### src/rtl/alu_pkg.sv
// Shared ALU op-select codes and mod/div sequencer state encoding.
// Imported by the sequencer and by anything wiring it to the ALU.
package alu_pkg;

  localparam logic [1:0] ALU_AND = 2'b00;
  localparam logic [1:0] ALU_XOR = 2'b01;
  localparam logic [1:0] ALU_ADD = 2'b10;
  localparam logic [1:0] ALU_ROL = 2'b11;

  typedef enum logic [2:0] {
    IDLE    = 3'd0,
    NEG_XOR = 3'd1,
    NEG_INC = 3'd2,
    SUB     = 3'd3,
    DONE    = 3'd4
  } seq_state_t;

endpackage

### src/rtl/alu_mod_sequencer.sv
// Multi-cycle unsigned A mod B / A div B controller driving an external ALU.
// Ports: clk/rst, start/op_a/op_b in, busy/done/result/quotient/err out, alu_* ALU link.
module alu_mod_sequencer
  import alu_pkg::*;
#(
  parameter int WIDTH = 8
) (
  input  logic             clk,
  input  logic             rst,
  input  logic             start,
  input  logic [WIDTH-1:0] op_a,
  input  logic [WIDTH-1:0] op_b,
  output logic             busy,
  output logic             done,
  output logic [WIDTH-1:0] result,
  output logic [WIDTH-1:0] quotient,
  output logic             err,
  output logic [WIDTH-1:0] alu_a,
  output logic [WIDTH-1:0] alu_b,
  output logic [1:0]       alu_sel,
  input  logic [WIDTH-1:0] alu_out,
  input  logic             alu_c0,
  input  logic             alu_z
);

  localparam logic [WIDTH-1:0] W_ONE = {{(WIDTH-1){1'b0}}, 1'b1};

  seq_state_t       state_q;
  seq_state_t       state_d;
  logic [WIDTH-1:0] rem_q;
  logic [WIDTH-1:0] quo_q;
  logic [WIDTH-1:0] b_q;
  logic [WIDTH-1:0] negb_q;
  logic             err_q;

  always_ff @(posedge clk) begin
    if (rst) state_q <= IDLE;
    else     state_q <= state_d;
  end

  always_comb begin
    state_d = state_q;
    unique case (state_q)
      IDLE: begin
        if (start)
          state_d = (op_b == '0) ? DONE : NEG_XOR;
      end
      NEG_XOR: state_d = NEG_INC;
      NEG_INC: state_d = SUB;
      // A carry with a zero sum means the remainder just hit 0 exactly.
      SUB: begin
        if (!alu_c0 || alu_z)
          state_d = DONE;
      end
      DONE:    state_d = IDLE;
      default: state_d = IDLE;
    endcase
  end

  always_comb begin
    alu_a   = '0;
    alu_b   = '0;
    alu_sel = ALU_AND;
    busy    = 1'b0;
    done    = 1'b0;
    unique case (state_q)
      IDLE: ;
      NEG_XOR: begin
        alu_a   = b_q;
        alu_b   = '1;
        alu_sel = ALU_XOR;
        busy    = 1'b1;
      end
      NEG_INC: begin
        alu_a   = negb_q;
        alu_b   = W_ONE;
        alu_sel = ALU_ADD;
        busy    = 1'b1;
      end
      SUB: begin
        alu_a   = rem_q;
        alu_b   = negb_q;
        alu_sel = ALU_ADD;
        busy    = 1'b1;
      end
      DONE: begin
        busy = 1'b1;
        done = 1'b1;
      end
      default: ;
    endcase
  end

  always_ff @(posedge clk) begin
    if (rst) begin
      rem_q  <= '0;
      quo_q  <= '0;
      b_q    <= '0;
      negb_q <= '0;
      err_q  <= 1'b0;
    end else begin
      unique case (state_q)
        IDLE: begin
          if (start) begin
            rem_q <= op_a;
            b_q   <= op_b;
            quo_q <= '0;
            err_q <= (op_b == '0);
          end
        end
        NEG_XOR: negb_q <= alu_out;
        NEG_INC: negb_q <= alu_out;
        // Carry out of rem + (-B) means no borrow: rem >= B.
        SUB: begin
          if (alu_c0) begin
            rem_q <= alu_out;
            quo_q <= quo_q + W_ONE;
          end
        end
        DONE:    ;
        default: ;
      endcase
    end
  end

  assign result   = rem_q;
  assign quotient = quo_q;
  assign err      = err_q;

endmodule

### config.mk
export PLATFORM = asap7
export DESIGN_NAME = alu_mod_sequencer
export DESIGN_NICKNAME = d
export VERILOG_FILES = /design/src/rtl/alu_pkg.sv /design/src/rtl/alu_mod_sequencer.sv
export SDC_FILE = /design/constraint.sdc
export NUM_CORES = 1
export LEC_CHECK = 0
export BUFFER_PORTS_ARGS = -buffer_cell BUFx2_ASAP7_75t_R
export CORE_MARGIN = 1
export CORE_UTILIZATION = 57
export CORNER = TC
export DETAILED_ROUTE_END_ITERATION = 16
export PLACE_DENSITY = 0.86
export SLEW_MARGIN = 20
export SYNTH_ARGS = -nofsm -noshare
export SYNTH_HDL_FRONTEND = slang
export SYNTH_SLANG_ARGS = --single-unit
export TNS_END_PERCENT = 100
### constraint.sdc
# times in ps, capacitances in fF
create_clock -name clk -period 775 [get_ports clk]
set_clock_uncertainty 20 [all_clocks]
set_input_delay 155 -clock clk [delete_from_list [all_inputs] [get_ports clk]]
set_output_delay 155 -clock clk [all_outputs]
set_load 2 [all_outputs]
### asap7_excerpts/config.mk
# Excerpt of asap7/config.mk
# A value set with ?= is a default, which the design's own settings replace.
export DONT_USE_CELLS          = *x1p*_ASAP7* *xp*_ASAP7*
export DONT_USE_CELLS          += SDF* ICG*
export IO_PLACER_H             ?= M4
export IO_PLACER_V             ?= M5
export MIN_ROUTING_LAYER       ?= M2
export MIN_CLK_ROUTING_LAYER   ?= M4
export MAX_ROUTING_LAYER       ?= M7
### asap7_excerpts/tech.lef
# Excerpt of asap7/lef/asap7_tech_1x_201209.lef
LAYER M2
  TYPE ROUTING ;
  DIRECTION HORIZONTAL ;
  WIDTH 0.018 ;
  PITCH 0.045 0.036 ;
END M2
LAYER M3
  TYPE ROUTING ;
  DIRECTION VERTICAL ;
  PITCH 0.036 ;
  WIDTH 0.018 ;
END M3
LAYER M4
  TYPE ROUTING ;
  DIRECTION HORIZONTAL ;
  PITCH 0.048 ;
  WIDTH 0.024 ;
END M4
LAYER M5
  TYPE ROUTING ;
  DIRECTION VERTICAL ;
  PITCH 0.048 ;
  WIDTH 0.024 ;
END M5
LAYER M6
  TYPE ROUTING ;
  DIRECTION HORIZONTAL ;
  PITCH 0.064 ;
  WIDTH 0.032 ;
END M6
LAYER M7
  TYPE ROUTING ;
  DIRECTION VERTICAL ;
  PITCH 0.064 ;
  WIDTH 0.032 ;
  TYPE ROUTING ;
  DIRECTION VERTICAL ;
END M7
# Excerpt of asap7/lef/asap7sc7p5t_28_R_1x_220121a.lef
SITE asap7sc7p5t
  CLASS CORE ;
  SIZE 0.054 BY 0.270 ;
END asap7sc7p5t
### asap7_excerpts/setRC.tcl
# Excerpt of asap7/setRC.tcl
# Resistance in kohm and capacitance in fF, per um of wire. Final timing uses extracted values instead.
set_layer_rc -layer M2 -resistance 4.62311E-02 -capacitance 1.84542E-01
set_layer_rc -layer M3 -resistance 3.63251E-02 -capacitance 1.53955E-01
set_layer_rc -layer M4 -resistance 2.03083E-02 -capacitance 1.89434E-01
set_layer_rc -layer M5 -resistance 1.93005E-02 -capacitance 1.71593E-01
set_layer_rc -layer M6 -resistance 1.18619E-02 -capacitance 1.76146E-01
set_layer_rc -layer M7 -resistance 1.25311E-02 -capacitance 1.47030E-01
set_wire_rc -signal -resistance 3.23151E-02 -capacitance 1.73323E-01
set_wire_rc -clock -resistance 5.13971E-02 -capacitance 1.44549E-01
### asap7_excerpts/cells.lib
/* Parts of the Liberty data used for synthesis and timing (excerpt, values as in the source). It
   holds, for a selection of cell families, the type with the most instances after synthesis (run
   1). It also covers part of the worst setup path after synthesis (run 1). Some of that path's arcs
   have their delay table, in full. The other tables are samples, cut to their first index points.
   All files have the units and conditions of the first. Everything else is left out. */
/* asap7/lib/NLDM/asap7sc7p5t_INVBUF_RVT_TT_nldm_220122.lib.gz */
library (asap7sc7p5t_INVBUF_RVT_TT_nldm_211120) {
  delay_model : table_lookup;
  capacitive_load_unit (1,ff);
  leakage_power_unit : "1pW";
  time_unit : "1ps";
  voltage_unit : "1V";
  input_threshold_pct_fall : 50;
  input_threshold_pct_rise : 50;
  nom_temperature : 25;
  nom_voltage : 0.7;
  output_threshold_pct_fall : 50;
  output_threshold_pct_rise : 50;
  slew_lower_threshold_pct_fall : 10;
  slew_lower_threshold_pct_rise : 10;
  slew_upper_threshold_pct_fall : 90;
  slew_upper_threshold_pct_rise : 90;
  operating_conditions (PVT_0P7V_25C) {
    process : 1;
    temperature : 25;
    voltage : 0.7;
  }
  lu_table_template (delay_template_7x7_x1) {
    variable_1 : input_net_transition;
    variable_2 : total_output_net_capacitance;
  }
  cell (INVx1_ASAP7_75t_R) {
    area : 0.04374;
    leakage_power () {
      value : 51.1588;
    }
    pin (Y) {
      direction : output;
      function : "!A";
      timing () {
        related_pin : "A";
        timing_sense : negative_unate;
        timing_type : combinational;
        cell_fall (delay_template_7x7_x1) {
          index_1 ("5, 10, 20, 40, 80, 160, 320");
          index_2 ("0.72, 1.44, 2.88, 5.76, 11.52, 23.04, 46.08");
          values ( \
            "6.00518, 8.39622, 13.0781, 22.4237, 41.1426, 78.379, 153.031", \
            "7.71302, 10.1596, 14.8368, 24.1492, 42.761, 80.0613, 154.617", \
            "10.1061, 13.3743, 18.4017, 27.697, 46.399, 83.5346, 158.105", \
            "13.269, 17.8226, 24.5832, 35.049, 53.655, 90.7296, 165.181", \
            "17.3575, 23.7179, 33.1966, 47.1425, 68.0362, 105.158, 179.514", \
            "22.5185, 31.2389, 44.3655, 63.7283, 92.1292, 134.491, 208.906", \
            "28.6074, 40.4989, 58.5851, 85.3283, 124.678, 182.428, 267.697" \
          );
        }
      }
    }
    pin (A) {
      direction : input;
      capacitance : 0.619928;
      rise_capacitance : 0.619928;
      fall_capacitance : 0.619647;
    }
  }
}
/* asap7/lib/NLDM/asap7sc7p5t_OA_RVT_TT_nldm_211120.lib.gz */
library (asap7sc7p5t_OA_RVT_TT_nldm_211120) {
  lu_table_template (delay_template_7x7_x1) {
    variable_1 : input_net_transition;
    variable_2 : total_output_net_capacitance;
  }
  power_lut_template (power_template_7x7_x1) {
    variable_1 : input_transition_time;
    variable_2 : total_output_net_capacitance;
  }
  cell (OA211x2_ASAP7_75t_R) {
    area : 0.11664;
    leakage_power () {
      value : 158.446;
    }
    pin (Y) {
      direction : output;
      function : "(A1 * B * C) + (A2 * B * C)";
      internal_power () {
        related_pin : "C";
        when : "(!A1 * A2 * B)";
        rise_power (power_template_7x7_x1) {
          index_1 ("5, 10, 20");
          index_2 ("1.44, 2.88");
          values ( \
            "0.182451, 0.188444", \
            "0.18054, 0.186668", \
            "0.179179, 0.184837" \
          );
        }
      }
    }
    pin (A1) {
      direction : input;
      capacitance : 0.488092;
      rise_capacitance : 0.483123;
      fall_capacitance : 0.488092;
    }
    pin (A2) {
      direction : input;
      capacitance : 0.516908;
      rise_capacitance : 0.516651;
      fall_capacitance : 0.516908;
    }
    pin (B) {
      direction : input;
      capacitance : 0.393812;
      rise_capacitance : 0.393812;
      fall_capacitance : 0.387549;
    }
    pin (C) {
      direction : input;
      capacitance : 0.404454;
      rise_capacitance : 0.404454;
      fall_capacitance : 0.395856;
    }
  }
  cell (OA21x2_ASAP7_75t_R) {
    area : 0.10206;
    pin (Y) {
      direction : output;
      function : "(A1 * B) + (A2 * B)";
      timing () {
        related_pin : "A2";
        timing_sense : positive_unate;
        timing_type : combinational;
        cell_fall (delay_template_7x7_x1) {
          index_1 ("5, 10, 20, 40, 80, 160, 320");
          index_2 ("1.44, 2.88, 5.76, 11.52, 23.04, 46.08, 92.16");
          values ( \
            "23.7496, 27.2029, 32.9431, 43.0255, 62.0723, 99.6304, 174.522", \
            "25.1128, 28.5773, 34.3032, 44.415, 63.4473, 101.005, 175.893", \
            "28.2634, 31.7266, 37.4671, 47.5623, 66.6215, 104.268, 179.098", \
            "34.282, 37.7652, 43.53, 53.5663, 72.6427, 110.264, 185.039", \
            "42.9291, 46.6267, 52.5942, 62.9456, 82.053, 119.585, 194.456", \
            "55.0393, 59.0121, 65.3016, 75.7632, 95.0174, 132.842, 207.39", \
            "71.4792, 75.9554, 82.7653, 93.5677, 112.82, 150.28, 225.441" \
          );
        }
      }
    }
    pin (A1) {
      direction : input;
      capacitance : 0.554684;
      rise_capacitance : 0.547145;
      fall_capacitance : 0.554684;
    }
    pin (A2) {
      direction : input;
      capacitance : 0.584891;
      rise_capacitance : 0.583924;
      fall_capacitance : 0.584891;
    }
    pin (B) {
      direction : input;
      capacitance : 0.572654;
      rise_capacitance : 0.572654;
      fall_capacitance : 0.565111;
    }
  }
}
/* asap7/lib/NLDM/asap7sc7p5t_SEQ_RVT_TT_nldm_220123.lib */
library (asap7sc7p5t_SEQ_RVT_TT_nldm_220123) {
  power_lut_template (passive_power_template_7x1) {
    variable_1 : input_transition_time;
  }
  cell (DFFHQNx1_ASAP7_75t_R) {
    area : 0.2916;
    leakage_power () {
      value : 229.737;
    }
    pin (QN) {
      direction : output;
      function : "IQN";
    }
    pin (CLK) {
      direction : input;
      capacitance : 0.474736;
      rise_capacitance : 0.474467;
      fall_capacitance : 0.474736;
      internal_power () {
        when : "(!D * !QN)";
        fall_power (passive_power_template_7x1) {
          index_1 ("5, 10");
          values ( \
            "0.573837, 0.570405" \
          );
        }
      }
    }
    pin (D) {
      direction : input;
      capacitance : 0.558822;
      rise_capacitance : 0.558822;
      fall_capacitance : 0.555706;
    }
    ff (IQN,IQNN) {
      clocked_on : "CLK";
      next_state : "!D";
    }
  }
}
/* asap7/lib/NLDM/asap7sc7p5t_SIMPLE_RVT_TT_nldm_211120.lib.gz */
library (asap7sc7p5t_SIMPLE_RVT_TT_nldm_211120) {
  cell (AND3x1_ASAP7_75t_R) {
    area : 0.08748;
    leakage_power () {
      value : 100.76;
    }
    pin (Y) {
      direction : output;
      function : "(A * B * C)";
    }
    pin (A) {
      direction : input;
      capacitance : 0.589755;
      rise_capacitance : 0.589102;
      fall_capacitance : 0.589755;
    }
    pin (B) {
      direction : input;
      capacitance : 0.553015;
      rise_capacitance : 0.553015;
      fall_capacitance : 0.541101;
    }
    pin (C) {
      direction : input;
      capacitance : 0.55229;
      rise_capacitance : 0.55229;
      fall_capacitance : 0.539277;
    }
  }
  cell (NAND2x1_ASAP7_75t_R) {
    area : 0.08748;
    leakage_power () {
      value : 91.2355;
    }
    pin (Y) {
      direction : output;
      function : "(!A) + (!B)";
    }
    pin (A) {
      direction : input;
      capacitance : 0.990183;
      rise_capacitance : 0.990183;
      fall_capacitance : 0.953971;
    }
    pin (B) {
      direction : input;
      capacitance : 0.990331;
      rise_capacitance : 0.988843;
      fall_capacitance : 0.990331;
    }
  }
}
# --- After elaboration in Yosys (flattened, before gate mapping) ---
# Index checks and enable logic that the tools add are counted.
word_totals:
  reg_bits: 36
  output_inout_bits: 37
  wordCells: 40
classes:
  muxes: 15
  add_sub_neg: 1
  n_reduce_logical: 11
  n_eq_ne: 7
op_table:
  columns: ["op", "n"]
  rows:
  - ["8-bit one-hot mux with 3 select lines", 2]
  - ["8-bit two-way mux", 4]
  - ["8-bit one-hot mux with 2 select lines", 2]
  - ["3-bit one-hot mux with 4 select lines", 1]
  - ["3-bit two-way mux", 3]
  - ["8-bit by 1-bit adder with 8-bit output, second input constant", 1]
  - ["8-bit logical NOT", 1]
  - ["3-bit by 2-bit equality test with 1-bit output, second input constant", 2]
  - ["2-bit != test, second input constant", 3]
  - ["2-bit one-hot mux with 2 select lines", 1]
  - ["2-bit AND reduction", 2]
  - ["2-bit OR reduction", 2]
  - ["4-bit OR reduction", 1]
  - ["3-bit by 1-bit equality test with 1-bit output, second input constant", 1]
  - ["3-bit equality test, second input constant", 1]
  - ["3-bit logical NOT", 1]
  - ["3-bit AND reduction", 1]
  - ["1-bit two-way mux", 2]
  - ["2-bit nonzero test", 1]
  - ["1-bit logical NOT", 1]
  - ["1-bit logical OR", 1]

# --- Longest topological paths before layout ---
# Gate-level depths: netlist (run 1).
logic_depth:
  depth_word: 4
  depth_mapped: 7
  depth_no_buf: 4

# --- Worst setup path before layout (run 1) ---
# OpenSTA, ideal clock, no wires.
synth_path:
  path_type: "register -> output"
  startpoint: "reg state_q[0]"
  endpoint: "out alu_a[0]"
  path_stages_with_launch: 6
  arrival_time_ps: 178.1
  setup_slack_ps: 421.9
  cell_sequence: "DFFHQNx1 -> BUFx6f -> INVx1 -> BUFx2 -> OA211x2 -> OA21x2"
synth_between:
  elab_chain_len: 2
synth_lines:
  columns: ["element", "line", "text"]
  rows:
  - ["from (decl)", "alu_mod_sequencer.sv:28", "seq_state_t state_q;"]
  - ["from (signal assigned)", "alu_mod_sequencer.sv:38", "else state_q <= state_d;"]
  - ["3-bit by 2-bit equality test with 1-bit output or 3-bit by 1-bit equality test with 1-bit output (tied branches)", "alu_mod_sequencer.sv:66", "unique case (state_q)"]
  - ["8-bit one-hot mux with 3 select lines *", "alu_mod_sequencer.sv:66", null]
  - ["to (decl)", "alu_mod_sequencer.sv:18", "output logic [WIDTH-1:0] alu_a,"]
# Every way passes the cells marked *; elsewhere a longest branch is shown, timed or not.

# --- Worst setup path after layout (run 1) ---
layout_path:
  startpoint: "reg state_q[1]"
  endpoint: "out alu_a[6]"
# The elaborated chain is that of the path after synthesis.

# --- The excerpt's cells in the synthesized netlist (run 1) ---
synth_cell_usage:
  columns: ["cell_type", "n", "area_um2"]
  rows:
  - ["INVx1", 41, 1.793]
  - ["DFFHQNx1", 36, 10.498]
  - ["OA211x2", 29, 3.383]
  - ["OA21x2", 23, 2.347]
  - ["NAND2x1", 20, 1.750]
  - ["AND3x1", 16, 1.400]
  - ["other types (22)", 85, 8.602]
  - ["all cells", 250, 29.772]

# --- Cell delays on the worst setup path before layout (run 1) ---
# OpenSTA, ideal clock, no wires.
synth_launch:
  path_type: "register -> output"
  launch_clock_arrival_ps: 0.0
synth_arcs:
  columns: ["cell_type", "arc", "edges", "input_transition_ps", "load_cap_fF", "cell_delay_ps", "out_arrival_ps"]
  rows:
  - ["DFFHQNx1", "CLK->QN", "rise->rise", 0.0, 1.20, 48.4, 48.4]
  - ["BUFx6f", "A->Y", "rise->rise", 22.5, 8.02, 24.4, 72.9]
  - ["INVx1", "A->Y", "rise->fall", 16.3, 1.09, 10.7, 83.6]
  - ["BUFx2", "A->Y", "fall->fall", 11.5, 4.82, 27.3, 110.9]
  - ["OA211x2", "C->Y", "fall->fall", 20.6, 0.58, 39.9, 150.8]
  - ["OA21x2", "A2->Y", "fall->fall", 12.7, 2.00, 27.3, 178.1]
synth_capture:
  arrival_time_ps: 178.1
  required_ps: 600.0
  setup_slack_ps: 421.9

==> results of run 1 <==
## registers in the layout, summed over array words and instances, names as in the netlist
signal,count
state_q,3
quotient,8
negb_q,8
result,8
err,1
b_q,8
## report_power, final
part	switching [mW]	leakage, nW	internal (mW)
sequential	0.00804	8.06	0.0669
combinational	0.0317	22.7	0.0335
clock	0.0171	0.716	0.0132
## path summary, 6_finish.rpt
path                                 start          end  slack (ps)  depth (start not counted)
worst min-delay path             result[4]    result[4]          31                          1
worst min register to register   result[4]    result[4]          31                          1
worst max register to register  state_q[2]  quotient[3]         345                          4
worst max-delay path            state_q[1]     alu_a[6]         231                          4
## cell usage in the layout, fill, tap and decap left out
cell type / synthesis / layout
AND2x2: 10 / 10
OR3x1: 4 / 4
AO221x1: 3 / 3
BUFx2: 12 / 71
OR4x2: 1 / 1
OAI21x1: 4 / 4
BUFx10: 0 / 1
AND4x1: 1 / 1
AOI221x1: 1 / 1
OR2x2: 5 / 5
OA21x2: 23 / 23
INVx1: 41 / 41
AND2x4: 1 / 1
AO32x1: 7 / 7
AND3x2: 2 / 2
AOI21x1: 4 / 4
XNOR2x2: 1 / 1
AO21x1: 11 / 11
NOR2x1: 7 / 7
NAND2x1: 20 / 20
OR4x1: 3 / 3
XOR2x2: 1 / 1
AND3x1: 16 / 16
DFFHQNx1: 36 / 36
AND5x1: 1 / 1
OA211x2: 29 / 29
## metrics by stage
step	cells	setup slack (ps)
4_1_cts	356	230.2
2_1_floorplan	250	421.9
3_3_place_gp	349	294.2
3_5_place_dp	349	291.2
6_report	356	231.5
5_1_grt	356	213.3
## cell usage after synthesis (5+ instances only)
library cell,n,area [sq um]
OA21x2,23,2.347
DFFHQNx1,36,10.50
OA211x2,29,3.383
AND2x2,10,0.8748
AND3x1,16,1.400
NOR2x1,7,0.6124
BUFx2,12,0.8748
AO32x1,7,0.8165
INVx1,41,1.793
AO21x1,11,0.9623
OR2x2,5,0.4374
NAND2x1,20,1.750
## cell type report
type,count,area [sq um],area share (%)
Clock buffer,7,0.6415,1.833
Multi-Input combinational cell,155,15.82,45.19
Sequential cell,36,10.50,29.99
Inverter,41,1.793,5.123
Tap cell,52,1.516,4.332
Timing Repair Buffer,65,4.739,13.54
## routing by layer
layer  wire length [um]  part of all wire (%)  global-route usage, %
M2                  239                    39                  20.06
M3                  282                    46                  16.68
M4                   62                    10                  3.329
M5                   27                   4.4                  2.981
M6                    0                     0                      0
M7                    0                     0                      0
## kinds of logic after synthesis
kind of cell | Yosys count | share of synthesized area (%)
buf+inv | 59 | 11.61
flops | 36 | 35.26
xor+xnor | 2 | 1.077
simple gates | 71 | 21.55
compound gates | 82 | 30.51
## worst reg2reg max path: stages (launching register included)
cell and delay [ps]:
DFFHQNx1 140, AND4x1 113, AOI21x1 85, OAI21x1 30
OA211x2 30
==> results.md, run 1 <==
- Drt first pass iters: 4
- Starting density of the core: about three fifths
- Unrepaired setup endpoints after global routing: no
- Min Tclk post-route: approximately 540 ps
- Area Growth Syn to Fin: 17.58%
- RD Place Congestion: between 0.5 and 0.6
- Hold Crit Class: reg2reg
- Critical Path End Type: output port
- Num CTS Buffers: 5
- Layout Nets: ~330
- Worst path max stage delay: around 140 ps
- Antenna cells: 0
- Die width: 9.227 um
- Leakage power: around 31 nW
- Root buf cell: BUFx2
- Setup TNS: 0 ps
- Fill cells: around 300
- Num rows: 26
- Syn. warnings: 1
- Via count: ~2500
- Port bufs: between 60 and 70
- H-tree Lvls: 2
- CTS tree: built
- Die Area: about 85 sq um
- Worst-Margin Slew: a little over 200 ps
- Wire length per cell: approximately 1.7 um
- Antenna Nets Post-Route: 0
- Crit path launch type: flip-flop
- IO Count: 66
- Max Root-Sink Buffers: 2
- Post-synthesis cell type count: 28
- Worst EP required: 600 ps
- Post-DP HPWL: 468.8 um
- Largest net degree at the start of global routing: 29
- CTS resizes: 0
- Share of flip-flops with an asynchronous set or reset: 0%
- Die Height: 9.227 um
- Cell area after synthesis: between 20 and 30 sq um
- Final WL: 613 um
- Gate Count Post-Synth: 250
- CP max FO: 27
- Hold WS: about 31 ps
- Post-CTS setup buffer count: 0
- Vias per cell: 6.949
- Outcome: completed
- GRT Util Overall: a little under 9%
- Final setup fails: 0
- Power, Total: 170.5 uW
- Vias in the first global route: roughly 2200
- Critical path class: reg2out
- Rel. slew slack: a little under two fifths
- CP top delay family: flip-flops
- Pwr Density: roughly 4900 mW/mm^2
- 1st-iter DRT viols: 94
- Total grt overflow: 0
- Final core occ: roughly 69%
- Post-synthesis net count: between 200 and 300
- Maximum clock frequency: around 1.8 GHz
- Period utilization: 70.13%
- DR DRC count: 0
- Crit-path cells: INVx1 > OA211x2 > OA21x2 > BUFx2
- CP Data Arrival Time: between 300 and 400 ps
- CP bufs+invs: 2
- Area post-placement: approximately 34 sq um
- Post-synthesis sequential area ratio: approximately a third
- Clock-pin slew on the worst setup and hold paths: ~31 ps
- Hold_buf cts: 0
- Dominant synthesized flop cell: DFFHQNx1
- Clock latency on the worst-skew pair: approximately 51 ps
- Max Cap Violations: 0
- CTS Sinks: 36
- Slowest CP cell: DFFHQNx1
- Core Box Area: between 50 and 60 sq um
- Flops & latches, synth: 36
- Final hold violations: 0
- Fin area: ~35 sq um
- Share of layout cells above drive strength 1: between 40% and 50%
- Synthesized area per cell: about 0.12 sq um
- Max-slew violations: 0
- First-pass GRT wire length: around 990 um
- Worst VDD drop: 1.324 mV
(Power assumes the default switching activity.)
==> run 2: changes to the inputs <==
- ABC_AREA: not set -> 1
- CORE_UTILIZATION: 57 -> 54
- PLACE_DENSITY: 0.86 -> 0.82
- clock period: 775 -> 510 ps (I/O delays scaled with it)
==> run 2 against run 1 <==
Largest power group unchanged. Core utilization decreased by 3.4 points. Synthesized cell count increased by 6.8%. Power increased by 70%. Worst setup slack got worse by 190 ps. Clock-buffer cell count unchanged. Highest routed layer unchanged.
==> results.md, run 2 <==
- Clock-pin slew on the worst setup and hold paths: 37 ps (was 31 ps)
- Rel. slew slack: 56.42% (was 36.89%)
- CP top delay family: simple AND/OR/NAND/NOR gates (was flip-flops)
- Root buf cell: BUFx2 (unchanged)
- Worst-Margin Slew: 139.5 ps (was 202.0 ps)
- CTS resizes: 0 (unchanged)
- DR DRC count: 0 (unchanged)
- IO Count: 66 (unchanged)
- Critical path class: reg2out (unchanged)
- Unrepaired setup endpoints after global routing: no (unchanged)
- Worst VDD drop: 1.936 mV (was 1.324 mV)
- Period utilization: roughly 93%
- GRT Util Overall: 8.570% (was 8.826%)
- CTS tree: built (unchanged)
- Critical Path End Type: output port (unchanged)
- Post-synthesis sequential area ratio: 31.76% (was 35.26%)
- Post-DP HPWL: 503.3 um (was 468.8 um)
- Worst EP required: 388 ps (was 600 ps)
- Area leader, netlist: DFFHQNx1 (unchanged)
- Largest net degree at the start of global routing: 28 (was 29)
- CTS Sinks: 36 (unchanged)
- Max Root-Sink Buffers: 2 (unchanged)
- Synth top area share: 31.76% (was 35.26%)
- Drt first pass iters: 3 (was 4)
- First-pass GRT wire length: 1069 um (was 987 um)
- Max Cap Violations: 0 (unchanged)
- Syn. warnings: 1 (unchanged)
- CP Data Arrival Time: 351 ps (was 369 ps)
- CP max FO: 27 (unchanged)
- Die width: 9.823 um (was 9.227 um)
- Hold_buf cts: 0 (unchanged)
- Min Tclk post-route: about 470 ps
- Leading cell types in the layout, fill and taps excluded: BUFx2 (70), NOR2x1 (42), AOI21x1 (38) (was BUFx2 (71), INVx1 (41), DFFHQNx1 (36))
- Vias per cell: 6.484 (was 6.949)
- H-tree Lvls: 2 (unchanged)
- Starting density of the core: 56.23% (was 59.05%)
- Wire length per cell: 1.688 um (was 1.722 um)
- Flops & latches, synth: 36 (unchanged)
- CP most frequent cell: NOR2x1
- Num CTS Buffers: 5 (unchanged)
- Hold Crit Class: reg2reg (unchanged)
- Leakage power: 32.26 nW (was 31.48 nW)
- CP bufs+invs: 2 (unchanged)
- Outcome: completed (unchanged)
- Synth area leaders: DFFHQNx1 (32%), AOI21x1 (13%), NOR2x1 (11%), OAI21x1 (10%), NAND2x1 (6.6%) (was DFFHQNx1 (35%), OA211x2 (11%), OA21x2 (7.9%), INVx1 (6.0%), NAND2x1 (5.9%))
- Fin area: 38.80 sq um (was 35.01 sq um)
- Worst path max stage delay: 83 ps (was 140 ps)
- Final hold violations: 0 (unchanged)
- Clock latency on the worst-skew pair: 54 ps (was 51 ps)
- Max-slew violations: 0 (unchanged)
- Via count: 2490 (was 2474)
- Fill cells: 338 (was 301)
- Cell area after synthesis: 33.05 sq um (was 29.77 sq um)
- 1st-iter DRT viols: 39 (was 94)
- Antenna cells: 0 (unchanged)
- Crit path launch type: flip-flop (unchanged)
- Cell count after placement: 376 (was 349)
- Antenna Nets Post-Route: 0 (unchanged)
- Post-synthesis net count: 296 (was 279)
- Slowest CP cell: DFFHQNx1 (unchanged)
- Post-synthesis cell type count: 25 (was 28)
- Num rows: 28 (was 26)
- Final setup fails: 0 (unchanged)
- Most common cell after layout, fill and taps aside: BUFx2 (unchanged)
- Core Box Area: 58.79 sq um (was 50.42 sq um)
- Maximum clock frequency: ~2.1 GHz
- Die Height: 9.823 um (was 9.227 um)
- Hold WS: 40.08 ps (was 31.45 ps)
- Total grt overflow: 0 (unchanged)
- Area Growth Syn to Fin: 17.38% (was 17.58%)
- Pwr Density: 7462 mW/mm^2 (was 4869 mW/mm^2)
- Area post-placement: 37.92 sq um (was 34.37 sq um)
- Dominant synthesized flop cell: DFFHQNx1 (unchanged)
- Post-CTS setup buffer count: 0 (unchanged)
- Port bufs: 65 (unchanged)
- Share of flip-flops with an asynchronous set or reset: 0% (unchanged)
- Final WL: 648 um (was 613 um)
- Commonest cells in the synthesized netlist: NOR2x1 (42), AOI21x1 (38), DFFHQNx1 (36) (was INVx1 (41), DFFHQNx1 (36), OA211x2 (29))
- Die Area: 96.49 sq um (was 85.14 sq um)
- Synthesized area per cell: 0.1238 sq um (was 0.1191 sq um)
- Layout Nets: 356 (was 333)
- Crit-path cells: INVx3 > NOR2x1 > NAND2x2 > NOR2x1 > OR3x1 > BUFx2 (was INVx1 > OA211x2 > OA21x2 > BUFx2)
- Gate Count Post-Synth: 267 (was 250)
- Vias in the first global route: 2267 (was 2183)
- Setup TNS: 0 ps (unchanged)
- Final non-filler cell total: 384 (was 356)
- Share of layout cells above drive strength 1: 32.62% (was 47.70%)
- RD Place Congestion: 0.5285 (was 0.5205)
- Most frequent cell after synthesis: NOR2x1 (was INVx1)
[run 2: report_power, final]
group	total, mW	switching, mW	internal, mW
clock	0.0580	0.0304	0.0276
sequential	0.119	0.0151	0.104
combinational	0.112	0.0708	0.0413
[run 2: area by class of cell]
cell class              count  area (sq um)  share of cell area (%)
well taps                  56         1.633                   4.209
inverters                  26         1.254                   3.232
clock buffers               7        0.7727                   1.992
clock inverters             1        0.1021                  0.2631
repair buffers             66         4.826                   12.44
flip-flops and latches     36         10.50                   27.06
multi-input cells         192         19.71                   50.81
[run 2: path summary, 6_finish.rpt]
check / depth (start not counted) / slack, ps / to / start
worst max-delay path: 6 / 37 / alu_a[5] / state_q[2]
worst min-delay path: 1 / 40 / negb_q[1] / negb_q[1]
worst max register to register: 6 / 190 / result[4] / state_q[2]
worst min register to register: 1 / 40 / negb_q[1] / negb_q[1]
[run 2: cells by family after synthesis]
logic type	share of synthesized area (%)
AO/OA/AOI/OAI	27.70
XOR/XNOR	0.4852
buffers and inverters	8.602
flip-flops	31.76
AND/OR/NAND/NOR	31.45
[run 2: through the flow]
stage	utilization (%)	setup WS (ps)	power (mW)
global route	66.00	23.76	0.2993
global placement	64.51	117.3	0.2350
detailed placement	64.51	108.5	0.2360
CTS	66.00	40.99	0.2908
finish	66.00	36.75	0.2895
floorplan	-	158.0	0.2190
[run 2: routing by layer]
metal | GRT usage (%) | wire length [um] | vias up | part of all wire (%)
M4 | 3.371 | 73 | 36 | 11
M5 | 3.513 | 31 | 0 | 4.8
M3 | 15.34 | 284 | 158 | 44
M7 | 0 | 0 | - | 0
M6 | 0 | 0 | 0 | 0
M1 | - | - | 991 | -
M2 | 19.84 | 259 | 1305 | 40
==> run 3: changes to the inputs <==
- ABC_AREA: 1 -> not set
- CORE_UTILIZATION: 54 -> 53
- PLACE_DENSITY: 0.82 -> 0.81
==> run 3 against run 2 <==
Sequential power is 9% lower. Combinational power is 5% lower. Sequential cell count stayed put. Critical path depth is 2 lower. Worst setup slack better by 45 ps.
==> results.md, run 3 (synthesized netlist as in run 1, its figures left out) <==
- Outcome: completed (unchanged)
- 1st-iter DRT viols: 72 (was 39)
- Area of the multi-input gates: 15.82 sq um (was 19.71 sq um)
- Area Growth Syn to Fin: 18.90% (was 17.38%)
- CTS resizes: 0 (unchanged)
- Port bufs: 65 (unchanged)
- Worst-Margin Slew: 154.6 ps (was 139.5 ps)
- Clock latency on the worst-skew pair: 52 ps (was 54 ps)
- Setup TNS: 0 ps (unchanged)
- Worst VDD drop: 1.610 mV (was 1.936 mV)
- Clock-pin slew on the worst setup and hold paths: 33 ps (was 37 ps)
- Register-to-Register Path Depth: 5 (was 6)
- Core Box Area: 54.33 sq um (was 58.79 sq um)
- Leakage power: 31.97 nW (was 32.26 nW)
- Die Height: 9.494 um (was 9.823 um)
- Starting density of the core: 54.80% (was 56.23%)
- Wire length per cell: 1.730 um (was 1.688 um)
- M4 track demand over resource: 3.307% (was 3.371%)
- First-pass GRT wire length: 1007 um (was 1069 um)
- Pwr Density: 7294 mW/mm^2 (was 7462 mW/mm^2)
- Die Area: 90.14 sq um (was 96.49 sq um)
- DR WL M4: 63 um (was 73 um)
- Rel. slew slack: 51.70% (was 56.42%)
- CP Data Arrival Time: 307 ps (was 351 ps)
- GR Util M3: 17.06% (was 15.34%)
- Vias in the first global route: 2269 (was 2267)
- H-tree Lvls: 2 (unchanged)
- Num rows: 27 (was 28)
- CTS Sinks: 36 (unchanged)
- IO Count: 66 (unchanged)
- Via count: 2463 (was 2490)
- CTS tree: built (unchanged)
- Leading cell types in the layout, fill and taps excluded: BUFx2 (72), INVx1 (41), DFFHQNx1 (36) (was BUFx2 (70), NOR2x1 (42), AOI21x1 (38))
- Final WL: 628 um (was 648 um)
- CP max FO: 21 (was 27)
- Seq. cell area: 10.50 sq um (unchanged)
- Num CTS Buffers: 5 (unchanged)
- Total grt overflow: 0 (unchanged)
- Vias per cell: 6.785 (was 6.484)
- Root buf cell: BUFx2 (unchanged)
- Max Cap Violations: 0 (unchanged)
- WHS Path Cells: 1 (unchanged)
- Hold Crit Class: reg2reg (unchanged)
- Crit path launch type: flip-flop (unchanged)
- GRT Util Overall: 8.808% (was 8.570%)
- WL M2: 240 um (was 259 um)
- Power, Total: 258.2 uW (was 289.5 uW)
- Period utilization: 84.03% (was 92.80%)
- Post-DP HPWL: 478.9 um (was 503.3 um)
- Antenna cells: 0 (unchanged)
- Share of layout cells above drive strength 1: 48.54% (was 32.62%)
- Final setup fails: 0 (unchanged)
- Final hold violations: 0 (unchanged)
- M3 Routed Length: 289 um (was 284 um)
- Critical path class: reg2out (unchanged)
- Min Tclk post-route: 428.6 ps (was 473.3 ps)
- Drt first pass iters: 2 (was 3)
- Layout Nets: 337 (was 356)
- Unrepaired setup endpoints after global routing: no (unchanged)
- Largest net degree at the start of global routing: 27 (was 28)
- Most common cell after layout, fill and taps aside: BUFx2 (unchanged)
- Critical Path End Type: output port (unchanged)
- Maximum clock frequency: 2.333 GHz (was 2.113 GHz)
- Max-slew violations: 0 (unchanged)
- Max Root-Sink Buffers: 2 (unchanged)
- DR DRC count: 0 (unchanged)
- Fill cells: 365 (was 338)
- Hold_buf cts: 0 (unchanged)
- Die width: 9.494 um (was 9.823 um)
- Worst EP required: 388 ps (about the same)
- RD Place Congestion: 0.5200 (was 0.5285)
- Post-CTS setup buffer count: 0 (unchanged)
- Antenna Nets Post-Route: 0 (unchanged)
- GR M2 Demand/Resource: 19.07% (was 19.84%)
- Gr busiest metal: M2 (unchanged)
run 3: changes by cell type in the layout (fill, tap and decap cells not counted), moves of 15 or more:
cell / delta
AOI21x1: -34
INVx1: +20
NOR2x1: -35
OA211x2: +29
OA21x2: +15
OAI21x1: -25
run 3: routing by layer:
metal  up-vias  share of wire, %
M1         974                 -
M2        1282                38
M3         166                46
M4          41                10
M5           0               5.4
M6           0                 0
M7           -                 0
run 3: worst paths after layout:
check | from | endpoint | slack [ps]
setup / recovery | state_q[2] | alu_b[2] | 81
hold / removal | result[4] | result[4] | 31
setup reg to reg | state_q[1] | result[7] | 150
hold reg to reg | result[4] | result[4] | 31
run 3: layout make-up:
| type | instances | share of cell area, % |
|---|---|---|
| Multi-Input combinational cell | 155 | 44.69 |
| Sequential cell | 36 | 29.65 |
| Timing Repair Buffer | 69 | 14.37 |
| Inverter | 41 | 5.066 |
| Tap cell | 54 | 4.448 |
| Clock buffer | 8 | 1.771 |
run 3: per-stage QoR:
step                      hold WS (ps)  worst slack, ps  std cells  instance area (sq um)  utilization (%)
final                            31.26            81.43        363                  35.40            65.16
after CTS                        31.98            84.67        363                  35.40            65.16
after global routing             34.03            68.19        363                  35.40            65.16
after detailed placement         33.08            146.8        355                  34.77            64.01
after floorplan                  31.41            209.9        250                  29.77                -
after global placement           32.93            147.6        355                  34.77            64.01
run 3: power breakdown:
part	internal [mW]	total [mW]	switching (mW)
clock	0.0174	0.0440	0.0266
combinational	0.0517	0.106	0.0542
sequential	0.102	0.108	0.00675
total	0.171	0.258	0.0875
run 3: critical path, stage by stage, from the launching register on:
cell and delay (ps):
DFFHQNx1 121, BUFx3 48, AND2x2 34, OA21x2 27, BUFx2 21
